File: src/rtl/reg_write_sequencer_pkg.sv
`default_nettype none
// ============================================================================
// Module   : reg_write_sequencer_pkg
// Brief    : Opcodes, FSM encoding, APU register indices and mute table
//            shared by the song sequencer.
// Revision : 1.0
// ============================================================================
package reg_write_sequencer_pkg;

  typedef enum logic [1:0] {
    OP_WRITE = 2'b00,
    OP_WAIT  = 2'b01,
    OP_JUMP  = 2'b10,
    OP_END   = 2'b11
  } opcode_e;

  localparam int STATE_W = 3;
  typedef logic [STATE_W-1:0] state_t;

  localparam state_t ST_IDLE  = 3'd0;
  localparam state_t ST_FETCH = 3'd1;
  localparam state_t ST_EXEC  = 3'd2;
  localparam state_t ST_WAIT  = 3'd3;
  localparam state_t ST_MUTE  = 3'd4;

  localparam logic [3:0] REG_4000 = 4'h0;
  localparam logic [3:0] REG_4001 = 4'h1;
  localparam logic [3:0] REG_4002 = 4'h2;
  localparam logic [3:0] REG_4003 = 4'h3;
  localparam logic [3:0] REG_4004 = 4'h4;
  localparam logic [3:0] REG_4005 = 4'h5;
  localparam logic [3:0] REG_4006 = 4'h6;
  localparam logic [3:0] REG_4007 = 4'h7;
  localparam logic [3:0] REG_4008 = 4'h8;
  localparam logic [3:0] REG_4009 = 4'h9;
  localparam logic [3:0] REG_400A = 4'hA;
  localparam logic [3:0] REG_400B = 4'hB;
  localparam logic [3:0] REG_400C = 4'hC;
  localparam logic [3:0] REG_400D = 4'hD;
  localparam logic [3:0] REG_400E = 4'hE;
  localparam logic [3:0] REG_400F = 4'hF;

  typedef struct packed {
    logic [3:0] addr;
    logic [7:0] data;
  } reg_wr_t;

  localparam int MUTE_LEN = 4;

  // Silences both pulse channels, the triangle linear counter and noise.
  function automatic reg_wr_t mute_entry(input logic [1:0] idx);
    case (idx)
      2'd0:    mute_entry = '{addr: REG_4000, data: 8'h30};
      2'd1:    mute_entry = '{addr: REG_4004, data: 8'h30};
      2'd2:    mute_entry = '{addr: REG_4008, data: 8'h00};
      default: mute_entry = '{addr: REG_400C, data: 8'h30};
    endcase
  endfunction

endpackage
`default_nettype wire

File: src/rtl/reg_write_sequencer_if.sv
`default_nettype none
// ============================================================================
// Module   : reg_write_sequencer_if
// Brief    : UART write request, program ROM port and register write port
//            of the song sequencer. master = sequencer side.
// Revision : 1.0
// ============================================================================
interface reg_write_sequencer_if #(
  parameter int ADDR_W = 8
);
  logic              uart_valid;
  logic [3:0]        uart_addr;
  logic [7:0]        uart_data;
  logic [ADDR_W-1:0] rom_addr;
  logic [15:0]       rom_data;
  logic              wr_en;
  logic [3:0]        wr_addr;
  logic [7:0]        wr_data;

  modport master (
    input  uart_valid, uart_addr, uart_data, rom_data,
    output rom_addr, wr_en, wr_addr, wr_data
  );

  modport slave (
    output uart_valid, uart_addr, uart_data, rom_data,
    input  rom_addr, wr_en, wr_addr, wr_data
  );
endinterface
`default_nettype wire

File: src/rtl/reg_write_sequencer.sv
`default_nettype none
// ============================================================================
// Module   : reg_write_sequencer
// Brief    : Autonomous song player; fetches ROM commands and arbitrates the
//            APU register write port with the UART path (UART wins).
//            Option macro SEQ_MUTE_EN: mute writes on END/stop/runaway.
// Revision : 1.0
// ============================================================================
module reg_write_sequencer
  import reg_write_sequencer_pkg::*;
#(
  parameter int ADDR_W  = 8,
  parameter int MAX_OPS = 64
) (
  input  logic                  clk,
  input  logic                  reset,
  input  logic                  tick,
  input  logic                  start,
  input  logic                  stop,
  reg_write_sequencer_if.master bus,
  output logic                  playing,
  output logic                  error
);

  localparam int               OPS_W    = $clog2(MAX_OPS + 1);
  localparam logic [OPS_W-1:0] OPS_LAST = OPS_W'(MAX_OPS - 1);
`ifdef SEQ_MUTE_EN
  localparam state_t ST_STOP = ST_MUTE;
`else
  localparam state_t ST_STOP = ST_IDLE;
`endif

  state_t            r_state;
  state_t            w_state_nxt;
  logic [ADDR_W-1:0] r_pc;
  logic [7:0]        r_wait_cnt;
  logic [OPS_W-1:0]  r_op_cnt;
  logic              r_error;
  logic              r_wr_en;
  logic [3:0]        r_wr_addr;
  logic [7:0]        r_wr_data;

  logic              w_wr_req;
  logic [3:0]        w_wr_addr;
  logic [7:0]        w_wr_data;

  opcode_e           w_op;
  logic [3:0]        w_cmd_addr;
  logic [7:0]        w_cmd_data;
  logic [ADDR_W-1:0] w_jump_pc;
  logic              w_in_mute;
  logic              w_halt;
  logic              w_restart;
  logic              w_blocked;
  logic              w_runaway;
  logic              w_done;
  logic              w_unused;

  assign w_op       = opcode_e'(bus.rom_data[15:14]);
  assign w_cmd_addr = bus.rom_data[11:8];
  assign w_cmd_data = bus.rom_data[7:0];
  assign w_jump_pc  = bus.rom_data[ADDR_W-1:0];
  assign w_unused   = ^bus.rom_data[13:12];

`ifdef SEQ_MUTE_EN
  logic [1:0] r_mute_idx;
  assign w_in_mute = (r_state == ST_MUTE);
`else
  assign w_in_mute = 1'b0;
`endif

  // stop outranks start; both are ignored while the mute sequence drains
  assign w_halt    = stop && (r_state != ST_IDLE) && !w_in_mute;
  assign w_restart = start && !stop && !w_in_mute;
  assign w_blocked = (r_state == ST_EXEC) && (w_op == OP_WRITE) && bus.uart_valid;
  assign w_runaway = !tick && (r_op_cnt == OPS_LAST);
  assign w_done    = (r_state == ST_EXEC) && !w_blocked && !w_halt && !w_restart;

  always_ff @(posedge clk or posedge reset) begin
    if (reset) r_state <= ST_IDLE;
    else       r_state <= w_state_nxt;
  end

  always_comb begin
    w_state_nxt = r_state;
    if (w_halt) begin
      w_state_nxt = ST_STOP;
    end else if (w_restart) begin
      w_state_nxt = ST_FETCH;
    end else begin
      case (r_state)
        ST_IDLE:  w_state_nxt = ST_IDLE;
        ST_FETCH: w_state_nxt = ST_EXEC;
        ST_EXEC: begin
          if (w_done) begin
            if (w_runaway) begin
              w_state_nxt = ST_STOP;
            end else begin
              case (w_op)
                OP_WAIT: w_state_nxt = (w_cmd_data == 8'd0) ? ST_FETCH : ST_WAIT;
                OP_END:  w_state_nxt = ST_STOP;
                default: w_state_nxt = ST_FETCH;
              endcase
            end
          end
        end
        ST_WAIT: begin
          if (tick && (r_wait_cnt <= 8'd1)) w_state_nxt = ST_FETCH;
        end
`ifdef SEQ_MUTE_EN
        ST_MUTE: begin
          if (!bus.uart_valid && (r_mute_idx == 2'(MUTE_LEN - 1))) w_state_nxt = ST_IDLE;
        end
`endif
        default: w_state_nxt = ST_IDLE;
      endcase
    end
  end

  always_comb begin
    playing   = (r_state != ST_IDLE);
    w_wr_req  = 1'b0;
    w_wr_addr = 4'h0;
    w_wr_data = 8'h00;
    if (bus.uart_valid) begin
      w_wr_req  = 1'b1;
      w_wr_addr = bus.uart_addr;
      w_wr_data = bus.uart_data;
    end else if (w_done && !w_runaway && (w_op == OP_WRITE)) begin
      w_wr_req  = 1'b1;
      w_wr_addr = w_cmd_addr;
      w_wr_data = w_cmd_data;
    end
`ifdef SEQ_MUTE_EN
    else if (w_in_mute) begin
      w_wr_req               = 1'b1;
      {w_wr_addr, w_wr_data} = mute_entry(r_mute_idx);
    end
`endif
  end

`ifdef SEQ_MUTE_EN
  always_ff @(posedge clk or posedge reset) begin
    if (reset)               r_mute_idx <= 2'd0;
    else if (!w_in_mute)     r_mute_idx <= 2'd0;
    else if (!bus.uart_valid) r_mute_idx <= r_mute_idx + 2'd1;
  end
`endif

  always_ff @(posedge clk or posedge reset) begin
    if (reset) begin
      r_pc       <= '0;
      r_wait_cnt <= 8'd0;
      r_op_cnt   <= '0;
      r_error    <= 1'b0;
      r_wr_en    <= 1'b0;
      r_wr_addr  <= 4'h0;
      r_wr_data  <= 8'h00;
    end else begin
      r_wr_en   <= w_wr_req;
      r_wr_addr <= w_wr_addr;
      r_wr_data <= w_wr_data;
      if (w_restart) begin
        r_pc       <= '0;
        r_wait_cnt <= 8'd0;
        r_op_cnt   <= '0;
        r_error    <= 1'b0;
      end else begin
        if (w_done && !w_runaway) begin
          case (w_op)
            OP_WRITE: r_pc <= r_pc + 1'b1;
            OP_WAIT: begin
              r_pc       <= r_pc + 1'b1;
              r_wait_cnt <= w_cmd_data;
            end
            OP_JUMP:  r_pc <= w_jump_pc;
            default:  r_pc <= r_pc;
          endcase
        end else if ((r_state == ST_WAIT) && tick && (r_wait_cnt != 8'd0)) begin
          r_wait_cnt <= r_wait_cnt - 8'd1;
        end
        if (tick)        r_op_cnt <= '0;
        else if (w_done) r_op_cnt <= r_op_cnt + 1'b1;
        if (w_done && w_runaway) r_error <= 1'b1;
      end
    end
  end

  assign bus.rom_addr = r_pc;
  assign bus.wr_en    = r_wr_en;
  assign bus.wr_addr  = r_wr_addr;
  assign bus.wr_data  = r_wr_data;
  assign error        = r_error;

endmodule
`default_nettype wire

File: src/flat_wrapper.sv
// flat-port wrapper written by rule: the top's interface ports become plain ports
module reg_write_sequencer_flat import reg_write_sequencer_pkg::*;
#(
  parameter int ADDR_W  = 8,
  parameter int MAX_OPS = 64
)
  (clk, reset, tick, start, stop, playing, error, bus_uart_valid, bus_uart_addr, bus_uart_data, bus_rom_data, bus_rom_addr, bus_wr_en, bus_wr_addr, bus_wr_data);
  reg_write_sequencer_if #(.ADDR_W(ADDR_W)) bus_i ();
  input  logic clk;
  input  logic reset;
  input  logic tick;
  input  logic start;
  input  logic stop;
  output logic playing;
  output logic error;
  input wire logic [$bits(bus_i.uart_valid)-1:0] bus_uart_valid;
  input wire logic [$bits(bus_i.uart_addr)-1:0] bus_uart_addr;
  input wire logic [$bits(bus_i.uart_data)-1:0] bus_uart_data;
  input wire logic [$bits(bus_i.rom_data)-1:0] bus_rom_data;
  output wire logic [$bits(bus_i.rom_addr)-1:0] bus_rom_addr;
  output wire logic [$bits(bus_i.wr_en)-1:0] bus_wr_en;
  output wire logic [$bits(bus_i.wr_addr)-1:0] bus_wr_addr;
  output wire logic [$bits(bus_i.wr_data)-1:0] bus_wr_data;
  assign bus_i.uart_valid = bus_uart_valid;
  assign bus_i.uart_addr = bus_uart_addr;
  assign bus_i.uart_data = bus_uart_data;
  assign bus_i.rom_data = bus_rom_data;
  assign bus_rom_addr = bus_i.rom_addr;
  assign bus_wr_en = bus_i.wr_en;
  assign bus_wr_addr = bus_i.wr_addr;
  assign bus_wr_data = bus_i.wr_data;
  reg_write_sequencer #(.ADDR_W(ADDR_W), .MAX_OPS(MAX_OPS)) u_core (.clk(clk), .reset(reset), .tick(tick), .start(start), .stop(stop), .bus(bus_i), .playing(playing), .error(error));
endmodule
File: config.mk
export PLATFORM = ihp-sg13g2
export DESIGN_NAME = reg_write_sequencer_flat
export DESIGN_NICKNAME = d
export VERILOG_FILES = /design/src/rtl/reg_write_sequencer_pkg.sv /design/src/rtl/reg_write_sequencer_if.sv /design/src/rtl/reg_write_sequencer.sv /design/src/flat_wrapper.sv
export SDC_FILE = /design/constraint.sdc
export NUM_CORES = 1
export LEC_CHECK = 0
export ABC_AREA = 1
export BUFFER_PORTS_ARGS = -buffer_cell sg13g2_buf_2
export CORE_MARGIN = 25
export CORE_UTILIZATION = 49
export DETAILED_ROUTE_END_ITERATION = 10
export GPL_ROUTABILITY_DRIVEN = 0
export PLACE_DENSITY = 0.85
export SYNTH_ARGS = -nofsm -noshare
export SYNTH_HDL_FRONTEND = slang
export SYNTH_SLANG_ARGS = --single-unit
File: constraint.sdc
create_clock -name clk -period 1.2 [get_ports clk]
set_clock_uncertainty 0.1 [all_clocks]
set_input_delay 0.06 -clock clk [delete_from_list [all_inputs] [get_ports clk]]
set_output_delay 0.06 -clock clk [all_outputs]
set_load 0.1 [all_outputs]
After elaboration in Yosys (flattened, before gate mapping)
Index checks and enable logic that the tools add are counted.

storage, ports and cells
  output and inout port bits = 23
  word-level logic and storage cells = 81
  register bits = 40
  input bits = 34

operators by class
  eq/ne operators = 10
  muxes and demuxes = 26
  $add $sub $neg = 3
  reduce and logical (&&, ||, !) cells = 33
  magnitude comparators = 1

operators by type and width
  cell                                                  number
  2-to-1 mux 8 bit                                      8
  2-to-1 mux 7 bit                                      3
  one-hot mux 8 bit (2 select lines)                    1
  2-to-1 mux 3 bit                                      5
  logical AND 1 bit                                     14
  nonzero test 3 bit                                    4
  one-hot mux 3 bit (3 select lines)                    1
  adder 8 x 1 -> 8 bit (second input constant)          1
  <= comparator 8 x 1 -> 1 bit (second input constant)  1
  logical NOT 8 bit                                     1
  2-to-1 mux 4 bit                                      2
  != test 4 x 1 -> 1 bit (second input constant)        2
  nonzero test 8 bit                                    1
  subtractor 8 x 1 -> 8 bit (second input constant)     1
  adder 7 x 1 -> 7 bit (second input constant)          1
  == test 7 x 6 -> 1 bit (second input constant)        1
  == test 3 x 2 -> 1 bit (second input constant)        2
  logical NOT 1 bit                                     6
  one-hot mux 3 bit (2 select lines)                    1
  AND reduction 2 bit                                   3
  == test 2 bit (second input constant)                 2
  2-to-1 mux 1 bit                                      4
  nonzero test 2 bit                                    2
  == test 3 x 1 -> 1 bit (second input constant)        1
  other kinds (5)                                       5

Depth between registers and ports, before layout
Gate-level depths: netlist (run 1).

  word-level depth = 11
  gate-level depth with buffers = 10
  gate-level depth less buffers = 10

Least setup slack after synthesis (run 1)
OpenSTA, ideal clock, no wires.

  path kind = flip-flop to flip-flop
  start point = register u_core.r_pc[0] (netlist: u_core.bus.rom_addr[0])
  end point = register u_core.r_pc[7] (netlist: u_core.bus.rom_addr[7])
  library setup time = 0.121 ns
  arrival time = 1.153 ns
  stages on the path, launching flop included = 8
  path buffers = 0
  clock period less this slack = 1.373 ns
  path slack = -0.173 ns
  required time = 0.979 ns
  path through = dfrbpq_1 -> nand3_1 -> nor3_1 -> nand3_1 -> nand2_1 -> nand3_1 -> nand2_1 -> nand2_1

between the ends
  cells in the longest elaborated chain, start to end = 4

RTL lines
  what                                line                                                    RTL
  start, declared                     reg_write_sequencer.sv:35                               logic [ADDR_W-1:0] r_pc;
  start signal, assigned              reg_write_sequencer.sv:171                              OP_WRITE: r_pc <= r_pc + 1'b1;
  start signal, assigned              reg_write_sequencer.sv:173                              r_pc <= r_pc + 1'b1;
  start signal, assigned              reg_write_sequencer.sv:176                              OP_JUMP: r_pc <= w_jump_pc;
  adder 8 x 1 -> 8 bit                reg_write_sequencer.sv:171, reg_write_sequencer.sv:173
  one-hot mux 8 bit (2 select lines)  reg_write_sequencer.sv:170                              case (w_op)
  2-to-1 mux 8 bit                    reg_write_sequencer.sv:169                              if (w_done && !w_runaway) begin
  2-to-1 mux 8 bit                    reg_write_sequencer.sv:163                              if (w_restart) begin

Every way passes these cells. The select of a mux whose other input is x is not followed.
A chain may end at the register's enable or synchronous reset.

Final worst setup path (run 1)
  start point = register u_core.r_state[1]
  end point = register u_core.r_wr_data[6] (netlist: u_core.bus.wr_data[6])

between the ends
  cells in the longest elaborated chain, start to end = 11
  elaborated cells on any way between the ends = 14
  those cells by class = eq/ne: 1; mux: 2; reduce/logical: 11

RTL lines
  what                                line                                                  RTL
  start, declared                     reg_write_sequencer.sv:33                             state_t r_state;
  start signal, assigned              reg_write_sequencer.sv:81                             else r_state <= w_state_nxt;
  == test 3 x 2 -> 1 bit              reg_write_sequencer.sv:75, reg_write_sequencer.sv:77
  logical AND 1 bit (2 in a row)      reg_write_sequencer.sv:75                             assign w_blocked = (r_state == ST_EXEC) && (w_op == OP_WRITE) && bus.uart_valid;
  logical NOT 1 bit                   reg_write_sequencer.sv:77                             assign w_done = (r_state == ST_EXEC) && !w_blocked && !w_halt && !w_restart;
  logical AND 1 bit                   reg_write_sequencer.sv:77
  logical AND 1 bit (*) (2 in a row)  reg_write_sequencer.sv:77
  logical AND 1 bit (*) (2 in a row)  reg_write_sequencer.sv:129                            end else if (w_done && !w_runaway && (w_op == OP_WRITE)) begin
  2-to-1 mux 8 bit (*)                reg_write_sequencer.sv:129
  2-to-1 mux 8 bit (*)                reg_write_sequencer.sv:125                            if (bus.uart_valid) begin
  via u_core.w_wr_data[6]             reg_write_sequencer.sv:45                             logic [7:0] w_wr_data;
  end signal, assigned                reg_write_sequencer.sv:162                            r_wr_data <= w_wr_data;
  end, declared                       reg_write_sequencer.sv:41                             logic [7:0] r_wr_data;

The timed path passes the listed nets; every way through them passes the cells marked *.

==> results of run 1 <==
layer usage:
layer   track usage (%)  up-vias  wire length, µm
Metal5                0        -                0
Metal1                -     1252                -
Metal3             9.60      136             3810
Metal4             1.31        0             1200
Metal2             17.8     1130             5360
worst max-delay path: cells and delay by family, from the launching register on:
| kind | cells | cell delay (ns) |
|---|---|---|
| flops | 1 | 0.21 |
| simple gates | 4 | 0.48 |
| buf+inv | 2 | 0.17 |
| compound gates | 1 | 0.14 |
area by class of cell:
type | instances | area (µm²) | share of cell area [%]
multi-input cells | 210 | 1860 | 33.4
flip-flops and latches | 39 | 1930 | 34.6
repair buffers | 122 | 1340 | 24.1
clock buffers | 15 | 174 | 3.13
inverters | 45 | 259 | 4.66
clock inverters | 1 | 5.44 | 0.0978
power groups by stage:
stage	Clock (mW)	Combinational [mW]	Sequential [mW]
floorplan	0	0.0940	1.90
global placement	0	0.284	1.81
detailed placement	0	0.288	1.82
CTS	0.649	0.341	1.80
global route	0.715	0.388	1.79
finish	0.650	0.364	1.79
registers in the layout, summed over array words and instances (netlist names):
| register | cells |
|---|---|
| u_core.bus.wr_addr | 4 |
| u_core.r_state | 2 |
| u_core.bus.rom_addr | 8 |
| u_core.bus.wr_en | 1 |
| u_core.bus.wr_data | 8 |
| u_core.r_op_cnt | 7 |
| u_core.r_wait_cnt | 8 |
| u_core.error | 1 |
worst paths after layout:
| check | slack, ns | to | start |
|---|---|---|---|
| min | 0.03 | u_core.bus.wr_data[3] | bus_rom_data[3] |
| max reg2reg | -0.03 | u_core.bus.wr_data[6] | u_core.r_state[1] |
| max | -0.03 | u_core.bus.wr_data[6] | u_core.r_state[1] |
| min in group asynchronous | 0.10 | u_core.r_state[0] | reset |
| min reg2reg | 0.20 | u_core.r_op_cnt[5] | u_core.r_op_cnt[5] |
| max in group asynchronous | 0.62 | u_core.bus.rom_addr[5] | reset |
placed cells by master (no fill, tap or decap):
cell type / netlist / final
buf_1: 2 / 35
nor3_1: 14 / 13
dlygate4sd3_1: 0 / 27
nor3_2: 0 / 1
buf_2: 0 / 59
dfrbpq_2: 0 / 9
a21oi_1: 9 / 7
inv_2: 1 / 2
buf_4: 1 / 10
xnor2_1: 2 / 2
inv_4: 2 / 2
nor2_1: 24 / 20
nor2b_1: 3 / 2
nor2_2: 3 / 7
nor2b_2: 2 / 3
nand2_2: 1 / 21
o21ai_1: 35 / 35
nand2_1: 92 / 72
nor4_1: 3 / 2
a22oi_1: 1 / 1
buf_8: 0 / 6
inv_1: 42 / 42
a21oi_2: 0 / 2
nor4_2: 0 / 1
nand3b_1: 1 / 1
dfrbpq_1: 39 / 30
nand3_1: 15 / 15
nand4_1: 5 / 5
kinds of logic after synthesis:
kind of cell	Yosys count	synth area share, %
buffers and inverters	48	7.28
and+or+nand+nor	163	33.0
DFF	39	48.5
AOI/OAI and AO/OA	45	10.4
xor gates and xnor gates	2	0.737
repair_timing:
| action | in CTS | in global routing |
|---|---|---|
| pin swaps | 1 | 16 |
| gates cloned | 0 | 0 |
| gates resized for setup | 3 | 36 |
| hold buffers | 26 | 1 |
| hold endpoints to repair | 18 | 1 |
| endpoints found under the setup margin | 12 | 35 |
| setup buffers | 7 | 9 |
stage by stage:
| stage | utilization [%] | hold WS, ns | instances | power [mW] | setup TNS (ns) |
|---|---|---|---|---|---|
| 2_1_floorplan | - | 0.0556 | 297 | 2.00 | 0 |
| 3_3_place_gp | 60.7 | 0.126 | 376 | 2.10 | 0 |
| 3_5_place_dp | 60.7 | 0.126 | 376 | 2.10 | -0.0442 |
| 4_1_cts | 69.2 | 0.00142 | 425 | 2.79 | 0 |
| 5_1_grt | 72.1 | 0.0184 | 432 | 2.90 | -1.72 |
| 6_report | 72.1 | 0.0330 | 432 | 2.81 | -0.0699 |
==> results.cfg, run 1 <==
[synth]
ys_top_cells_by_area = dfrbpq_1 49%, nand2_1 17%, o21ai_1 8.1%
synth_area_um2 = 3940
synth_sequential_area_ratio_pct = 48.5
syn_area_per_cell_um2 = 13.3
synth_flop_cell = dfrbpq_1
yosys_warnings = 1
yosysMostFrequentCell = nand2_1
yosysTopAreaCellShare_pct = 48.5
yosysTopAreaCell = dfrbpq_1
synth_nets = 331
synth.distinct_cells = 21
synthCells = 297
netlist_top_cells_count = 92 x nand2_1, 42 x inv_1, 39 x dfrbpq_1, 35 x o21ai_1, 24 x nor2_1
synth-seq-cells = 39

[floorplanning]
die_height_um = 140
die-area_um2 = 19500
core_um2 = 7720
io_pins = 57
rows = 23
initial_core_util_pct = 51.0
tapCellCount = 0
die_w_um = 140

[status]
violations = setup timing
outcome = complete, but fails checks

[critical_path]
cp_slowest_cell = dfrbpq_2
path_cells = inv_2 > nor4_2 > nand2_2 > nor2_2 > nand3_1 > buf_4 > o21ai_1
cp_max_fo = 7
cp_data_required_time_ns = 1.18
slowest_delay_ns = 0.21
critical_path_class = reg2reg
start_kind = flip-flop
rr_worst_depth = 7
crit_arrival_ns = 1.21
endpoint_kind = flip-flop

[sta]
fmax_ghz = 0.812
fin_ws_ns = -0.0311
slew_viol_final = 0
rsz0062_at_grt = true
drv_fanout = 0
period_share_pct = 103
tightest_slew_ns = 0.231
period_needed_ns = 1.23
setup_viol = 8
hold_viol = 0
relSlewSlack_pct = 90.8

[cts]
root_buffer = buf_4
path_clk_slew_ns = 0.05
clkLatencyLatePin_ns = 0.23
h-tree-depth = 3
clk_path_buf_depth = 2
cts_made_buffers = 9
clock_sinks = 39
cts_tree = built

[flow_run]
max_cap_violations = 0

[routing]
wl_per_cell_um = 24.0
vias_per_cell = 5.83
drc = 0
drt_iter0_markers = 203
routed-via-count = 2518
ant_nets = 0
finalWirelength_um = 10400
firstDrtPassIters = 4

[placement]
placed_area_um2 = 4680
hpwl_um = 6860
pre_cts_ws_ns = -0.0203
port_buffers = 54

[layout]
finalNetCount = 461
layout-drive-gt1-share_pct = 28.5
stdcell_area_um2 = 5570
num-fill-cells = 327
area_growth_pct = 41.4
diodes = 0

[power]
p_per_area_nw_per_um2 = 504
p_sw_uw = 552
p_comb_share_pct = 13.0
pwr-share-clk_pct = 23.1
vdd_ir_drop_max_uv = 9470
intPower_mw = 2.26
swShare_pct = 19.6
p_seq_share_pct = 63.9
leakage_nw = 181

[global_routing]
grt_max_degree = 9
antenna_found_initial = 0
grt-ovfl-total = 0
grt_pass1_wl_um = 15000
grt_pass1_vias = 2357
grt_use_total_pct = 6.89

[worst_hold_path]
min_delay_path_depth = 3
min_path_type = in2reg
No activity file was read; power rests on OpenSTA's default activity.
==> run 2: changes to the inputs <==
Settings changed: CELL_PAD_IN_SITES_DETAIL_PLACEMENT set to 0, CELL_PAD_IN_SITES_GLOBAL_PLACEMENT set to 2, CORE_UTILIZATION 49 to 30.
==> run 2 against run 1 <==
Core utilization is 27 points lower; critical path type unchanged; sequential share of layout area is 0.44 points lower; the flow still finishes with violations (setup timing); final area is 1.2% higher; critical path depth is 1 higher; final cell count is 3.5% higher; via count is 6.3% lower; total power is 0.26% lower; worst hold slack worse by 0.0099 ns; flip-flop and latch count stayed put; global-route usage is 1.6 points lower.
==> results.cfg, run 2 (synthesized netlist as in run 1, its figures left out) <==
[sta]
fin_ws_ns = -0.0128
rsz0062_at_grt = true
period_share_pct = 101
slew_viol_final = 0
finalSetupTns_ns = -0.0329
hold_viol = 0
relSlewSlack_pct = 88.5
tightest_slew_ns = 0.289
fmax_ghz = 0.825
setup_viol = 6
drv_fanout = 0
period_needed_ns = 1.21

[critical_path]
start_kind = flip-flop
slowest_delay_ns = 0.21
cp_data_required_time_ns = 1.20
path_cells = inv_4 > nand4_1 > nor2_2 > nand2_2 > nor2b_2 > buf_2 > nand3_1 > o21ai_1
path_delay_family = simple AND/OR/NAND/NOR gates
crit_arrival_ns = 1.21
cp_slowest_cell = dfrbpq_2
endpoint_kind = flip-flop
reg2reg_setup_slack_ns = -0.01
critical_path_class = reg2reg
cp_max_fo = 5
cp_num_buf_inv = 2

[layout]
finalNetCount = 476
layout_common_cells = 79 x nand2_1, 60 x buf_2, 49 x buf_1, 43 x inv_1, 35 x o21ai_1
fin_util_pct = 45.2
seqCellArea_um2 = 1930
final_common_cell = nand2_1
multiInputGateArea_um2 = 1850
layout-drive-gt1-share_pct = 25.7
diodes = 0
num-fill-cells = 808
area_growth_pct = 43.1

[cts]
h-tree-depth = 3
root_buffer = buf_4
cts_made_buffers = 9
clkLatencyLatePin_ns = 0.23
cts_tree = built
clk_path_buf_depth = 2
clock_sinks = 39
path_clk_slew_ns = 0.05

[routing]
dr_wl_metal3_um = 4450
ant_nets = 0
vias_per_cell = 5.28
wl_per_cell_um = 22.8
top_layer_used = Metal4
dr_wl_metal4_um = 327
drt-metal2-wl_um = 5410
drt_iter0_markers = 132
firstDrtPassIters = 4
routed-via-count = 2360
finalWirelength_um = 10200
drc = 0

[floorplanning]
rows = 29
die_height_um = 165
tapCellCount = 0
initial_core_util_pct = 31.6
die_w_um = 165
core_um2 = 12500
die-area_um2 = 27100
io_pins = 57

[global_routing]
grt-ovfl-total = 0
antenna_found_initial = 0
grt_max_degree = 9
grt_use_total_pct = 5.26
grt_pass1_vias = 2474
grt_pass1_wl_um = 15400

[power]
vdd_ir_drop_max_uv = 7630
p_per_area_nw_per_um2 = 497
leakage_nw = 450

[status]
violations = setup timing
outcome = complete, but fails checks

[flow_run]
max_cap_violations = 0

[placement]
port_buffers = 54
hpwl_um = 7670

[worst_hold_path]
min_path_type = in2reg
## run 2: changes by cell type in the layout (fill, tap and decap cells not counted), sizes merged
cell | before | now
buf | 110 | 124
dlygate4sd2 | 0 | 1
## run 2: power breakdown
group | total (mW) | switching (mW) | internal (mW)
registers | 1.79 | 0.00917 | 1.79
logic | 0.358 | 0.223 | 0.134
clock network | 0.649 | 0.315 | 0.333
total | 2.80 | 0.547 | 2.25
## run 2: repair_timing
item                                   4_1_cts  5_1_grt
pin swaps                                    1        9
resized for setup                            3       31
endpoints found under the hold margin       17        0
setup buffers                                3        4
hold buffers                                28        0
setup endpoints to repair                   16       32
## run 2: path summary, 6_finish.rpt
check,endpoint,from,depth (start not counted)
max,u_core.bus.rom_addr[5],u_core.r_state[0],8
min,u_core.bus.wr_data[0],bus_uart_valid,4
max reg2reg,u_core.bus.rom_addr[5],u_core.r_state[0],8
min reg2reg,u_core.error,u_core.error,2
max in group asynchronous,u_core.r_wait_cnt[0],reset,4
min in group asynchronous,u_core.r_op_cnt[2],reset,3
## run 2: tightest hold or removal path: stages
cell,delay [ns]
buf_2,0.06
buf_1,0.11
nand2_1,0.05
o21ai_1,0.04
## run 2: area by class of cell
| cell class | instances | area share, % |
|---|---|---|
| repair buffers | 137 | 25.3 |
| clock inverters | 1 | 0.0966 |
| inverters | 45 | 4.57 |
| flip-flops and latches | 39 | 34.2 |
| multi-input cells | 210 | 32.8 |
| clock buffers | 15 | 3.09 |
## run 2: metrics by stage
step	power (mW)	setup WS, ns	instances	instance area, µm²	hold WS (ns)
finish	2.80	-0.0128	447	5640	0.0230
global route	2.91	-0.106	447	5640	0.0103
CTS	2.82	-0.00158	445	5490	0.0128
detailed placement	2.11	-0.00706	398	4810	0.131
global placement	2.11	-0.0149	398	4810	0.126
floorplan	2.00	0.00297	297	3950	0.0556
## run 2: per-layer routing
layer   vias to the layer above  track usage [%]
Metal2                     1041             13.2
Metal3                       46             8.36
Metal4                        0                0
Metal1                     1273                -
Metal5                        -                0
==> run 3: changes to the inputs <==
Settings changed: ABC_AREA 1 to unset, CORE_UTILIZATION 30 to 31, PLACE_DENSITY 0.85 to 0.84.
==> run 3 against run 2 <==
The run still ends with setup timing unresolved; die area fell by 4.0%; sequential power increased by 2%; final area is 0.97% higher; first-iteration DRC count increased by 11%; fmax down 3.4%; flip-flop and latch count did not move; final cell count decreased by 8.3%; routed wire length increased by 1.5%; synthesized cell count fell by 20%.
==> results.cfg, run 3 <==
[status]
outcome = complete, but fails checks
violations = setup timing

[synth]
synth_nets = 271
yosysTopAreaCellShare_pct = 49.8
synth.distinct_cells = 31
yosysMostFrequentCell = dfrbpq_1
netlist_top_cells_count = 39 x dfrbpq_1, 26 x nor2_1, 21 x a21oi_1, 17 x a22oi_1, 16 x inv_1
yosys_warnings = 1
yosysTopAreaCell = dfrbpq_1
syn_area_per_cell_um2 = 16.2
synthCells = 237
ys_top_cells_by_area = dfrbpq_1 50%, a21oi_1 5.0%, nor2_1 4.9%
synth_flop_cell = dfrbpq_1
synth_area_um2 = 3830
synth-seq-cells = 39
synth_sequential_area_ratio_pct = 49.8

[worst_hold_path]
min_path_type = in2reg
min_delay_path_depth = 3
whs_endpoint = u_core.bus.rom_addr[1]
min-delay-start = bus_rom_data[1]

[layout]
area_growth_pct = 48.4
fin_util_pct = 47.0
final_cells = 410
num-fill-cells = 748
final_common_cell = buf_1
diodes = 0
layout_common_cells = 73 x buf_1, 66 x buf_2, 30 x dfrbpq_1, 27 x dlygate4sd3_1, 22 x nor2_1
layout-drive-gt1-share_pct = 28.3
finalNetCount = 439
stdcell_area_um2 = 5690

[power]
vdd_ir_drop_max_uv = 7470
p_per_area_nw_per_um2 = 522
total_power_mw = 2.97
leakage_nw = 431

[global_routing]
grt_pass1_vias = 2418
grt_pass1_wl_um = 16000
grt_max_degree = 9
antenna_found_initial = 0
grt-ovfl-total = 0
grt_use_total_pct = 5.50

[sta]
holdWs_ns = 0.0215
setup_viol = 14
drv_fanout = 0
period_share_pct = 105
rsz0062_at_grt = true
fin_ws_ns = -0.0552
slew_viol_final = 0
relSlewSlack_pct = 90.6
period_needed_ns = 1.26
fmax_ghz = 0.797
tightest_slew_ns = 0.236
hold_viol = 0

[routing]
vias_per_cell = 5.62
ant_nets = 0
dr_wl_metal4_um = 248
drt-metal2-wl_um = 5690
drt_iter0_markers = 146
wl_per_cell_um = 25.2
finalWirelength_um = 10300
drc = 0
dr_wl_metal3_um = 4390
firstDrtPassIters = 4
routed-via-count = 2304

[cts]
path_clk_slew_ns = 0.04
clk_path_buf_depth = 2
cts_made_buffers = 9
clkLatencyLatePin_ns = 0.23
h-tree-depth = 3
cts_tree = built
root_buffer = buf_4
clock_sinks = 39

[placement]
dp_cells = 349
port_buffers = 54
hpwl_um = 7720
placed_area_um2 = 4770

[floorplanning]
die-area_um2 = 26000
rows = 29
core_um2 = 12100
die_w_um = 161
tapCellCount = 0
die_height_um = 161
initial_core_util_pct = 31.7
io_pins = 57

[critical_path]
endpoint_kind = flip-flop
start_kind = flip-flop
rr_worst_depth = 8
r2r-end = u_core.bus.rom_addr[4]
setup.worst_path.start = u_core.r_op_cnt[3]
reg2reg_setup_slack_ns = -0.06
rr_startpoint = u_core.r_op_cnt[3]
crit_arrival_ns = 1.27
critical_path_class = reg2reg
cp_data_required_time_ns = 1.21
cp_max_fo = 7

[flow_run]
max_cap_violations = 0
run 3: cell count changes after synthesis, moves of 5 or more:
cell	delta
nand2_1	-77
inv_1	-26
o21ai_1	-20
a22oi_1	+16
a21oi_1	+12
nand2b_1	+7
nor3_1	-7
and2_1	+5
run 3: timing repair:
item | CTS | global route
setup buffers | 12 | 6
endpoints found under the hold margin | 19 | 0
pin swaps | 12 | 22
endpoints found under the setup margin | 29 | 34
resized for setup | 10 | 21
hold buffers | 27 | 0
run 3: area by class of cell:
cell class,count,area [µm²],area share [%]
Clock buffer,15,174,3.06
Timing Repair Buffer,167,1670,29.4
Clock inverter,1,5.44,0.0957
Multi-Input combinational cell,172,1810,31.8
Inverter,16,99.8,1.75
Sequential cell,39,1930,33.9
run 3: cell families after synthesis:
logic type             share of synthesized area, %
AND/OR/NAND/NOR                                24.9
XOR/XNOR                                       3.03
flip-flops                                     49.8
buffers and inverters                          5.21
AO/OA/AOI/OAI                                  15.1
multiplexers                                   1.89
run 3: through the flow:
stage / TNS [ns] / setup WS [ns]
after global placement: -0.476 / -0.0692
after detailed placement: -0.913 / -0.109
after CTS: -0.374 / -0.0616
final: -0.303 / -0.0552
after floorplan: -0.160 / -0.0493
after global routing: -2.75 / -0.156
run 3: layer usage:
| metal | global-route usage (%) | share of wire, % |
|---|---|---|
| Metal5 | 0 | 0.058 |
| Metal4 | 0.261 | 2.4 |
| Metal3 | 8.46 | 42 |
| Metal2 | 13.9 | 55 |
run 3: critical path: stages (launching register included):
cell and delay (ns):
dfrbpq_1 0.18, nand3_1 0.12, or4_1 0.25, buf_1 0.10
nand4_1 0.05, buf_4 0.14, nor3_2 0.04, o21ai_1 0.10
o21ai_1 0.05
run 3: where the power goes:
group,switching (mW),internal [mW]
clock,0.317,0.333
sequential,0.0204,1.81
combinational,0.299,0.189
total,0.636,2.33
run 3: how the worst max path moves through the flow:
| stage | end | slack (ns) | depth (start not counted) |
|---|---|---|---|
| after global routing | u_core.r_wait_cnt[2] | -0.16 | 8 |
| after detailed placement | u_core.r_wait_cnt[1] | -0.11 | 7 |
| after CTS | u_core.r_wait_cnt[1] | -0.06 | 8 |
| after global placement | u_core.r_wait_cnt[1] | -0.07 | 7 |
| after floorplan | u_core.bus.rom_addr[6] | -0.05 | 6 |
| final | u_core.bus.rom_addr[4] | -0.06 | 8 |
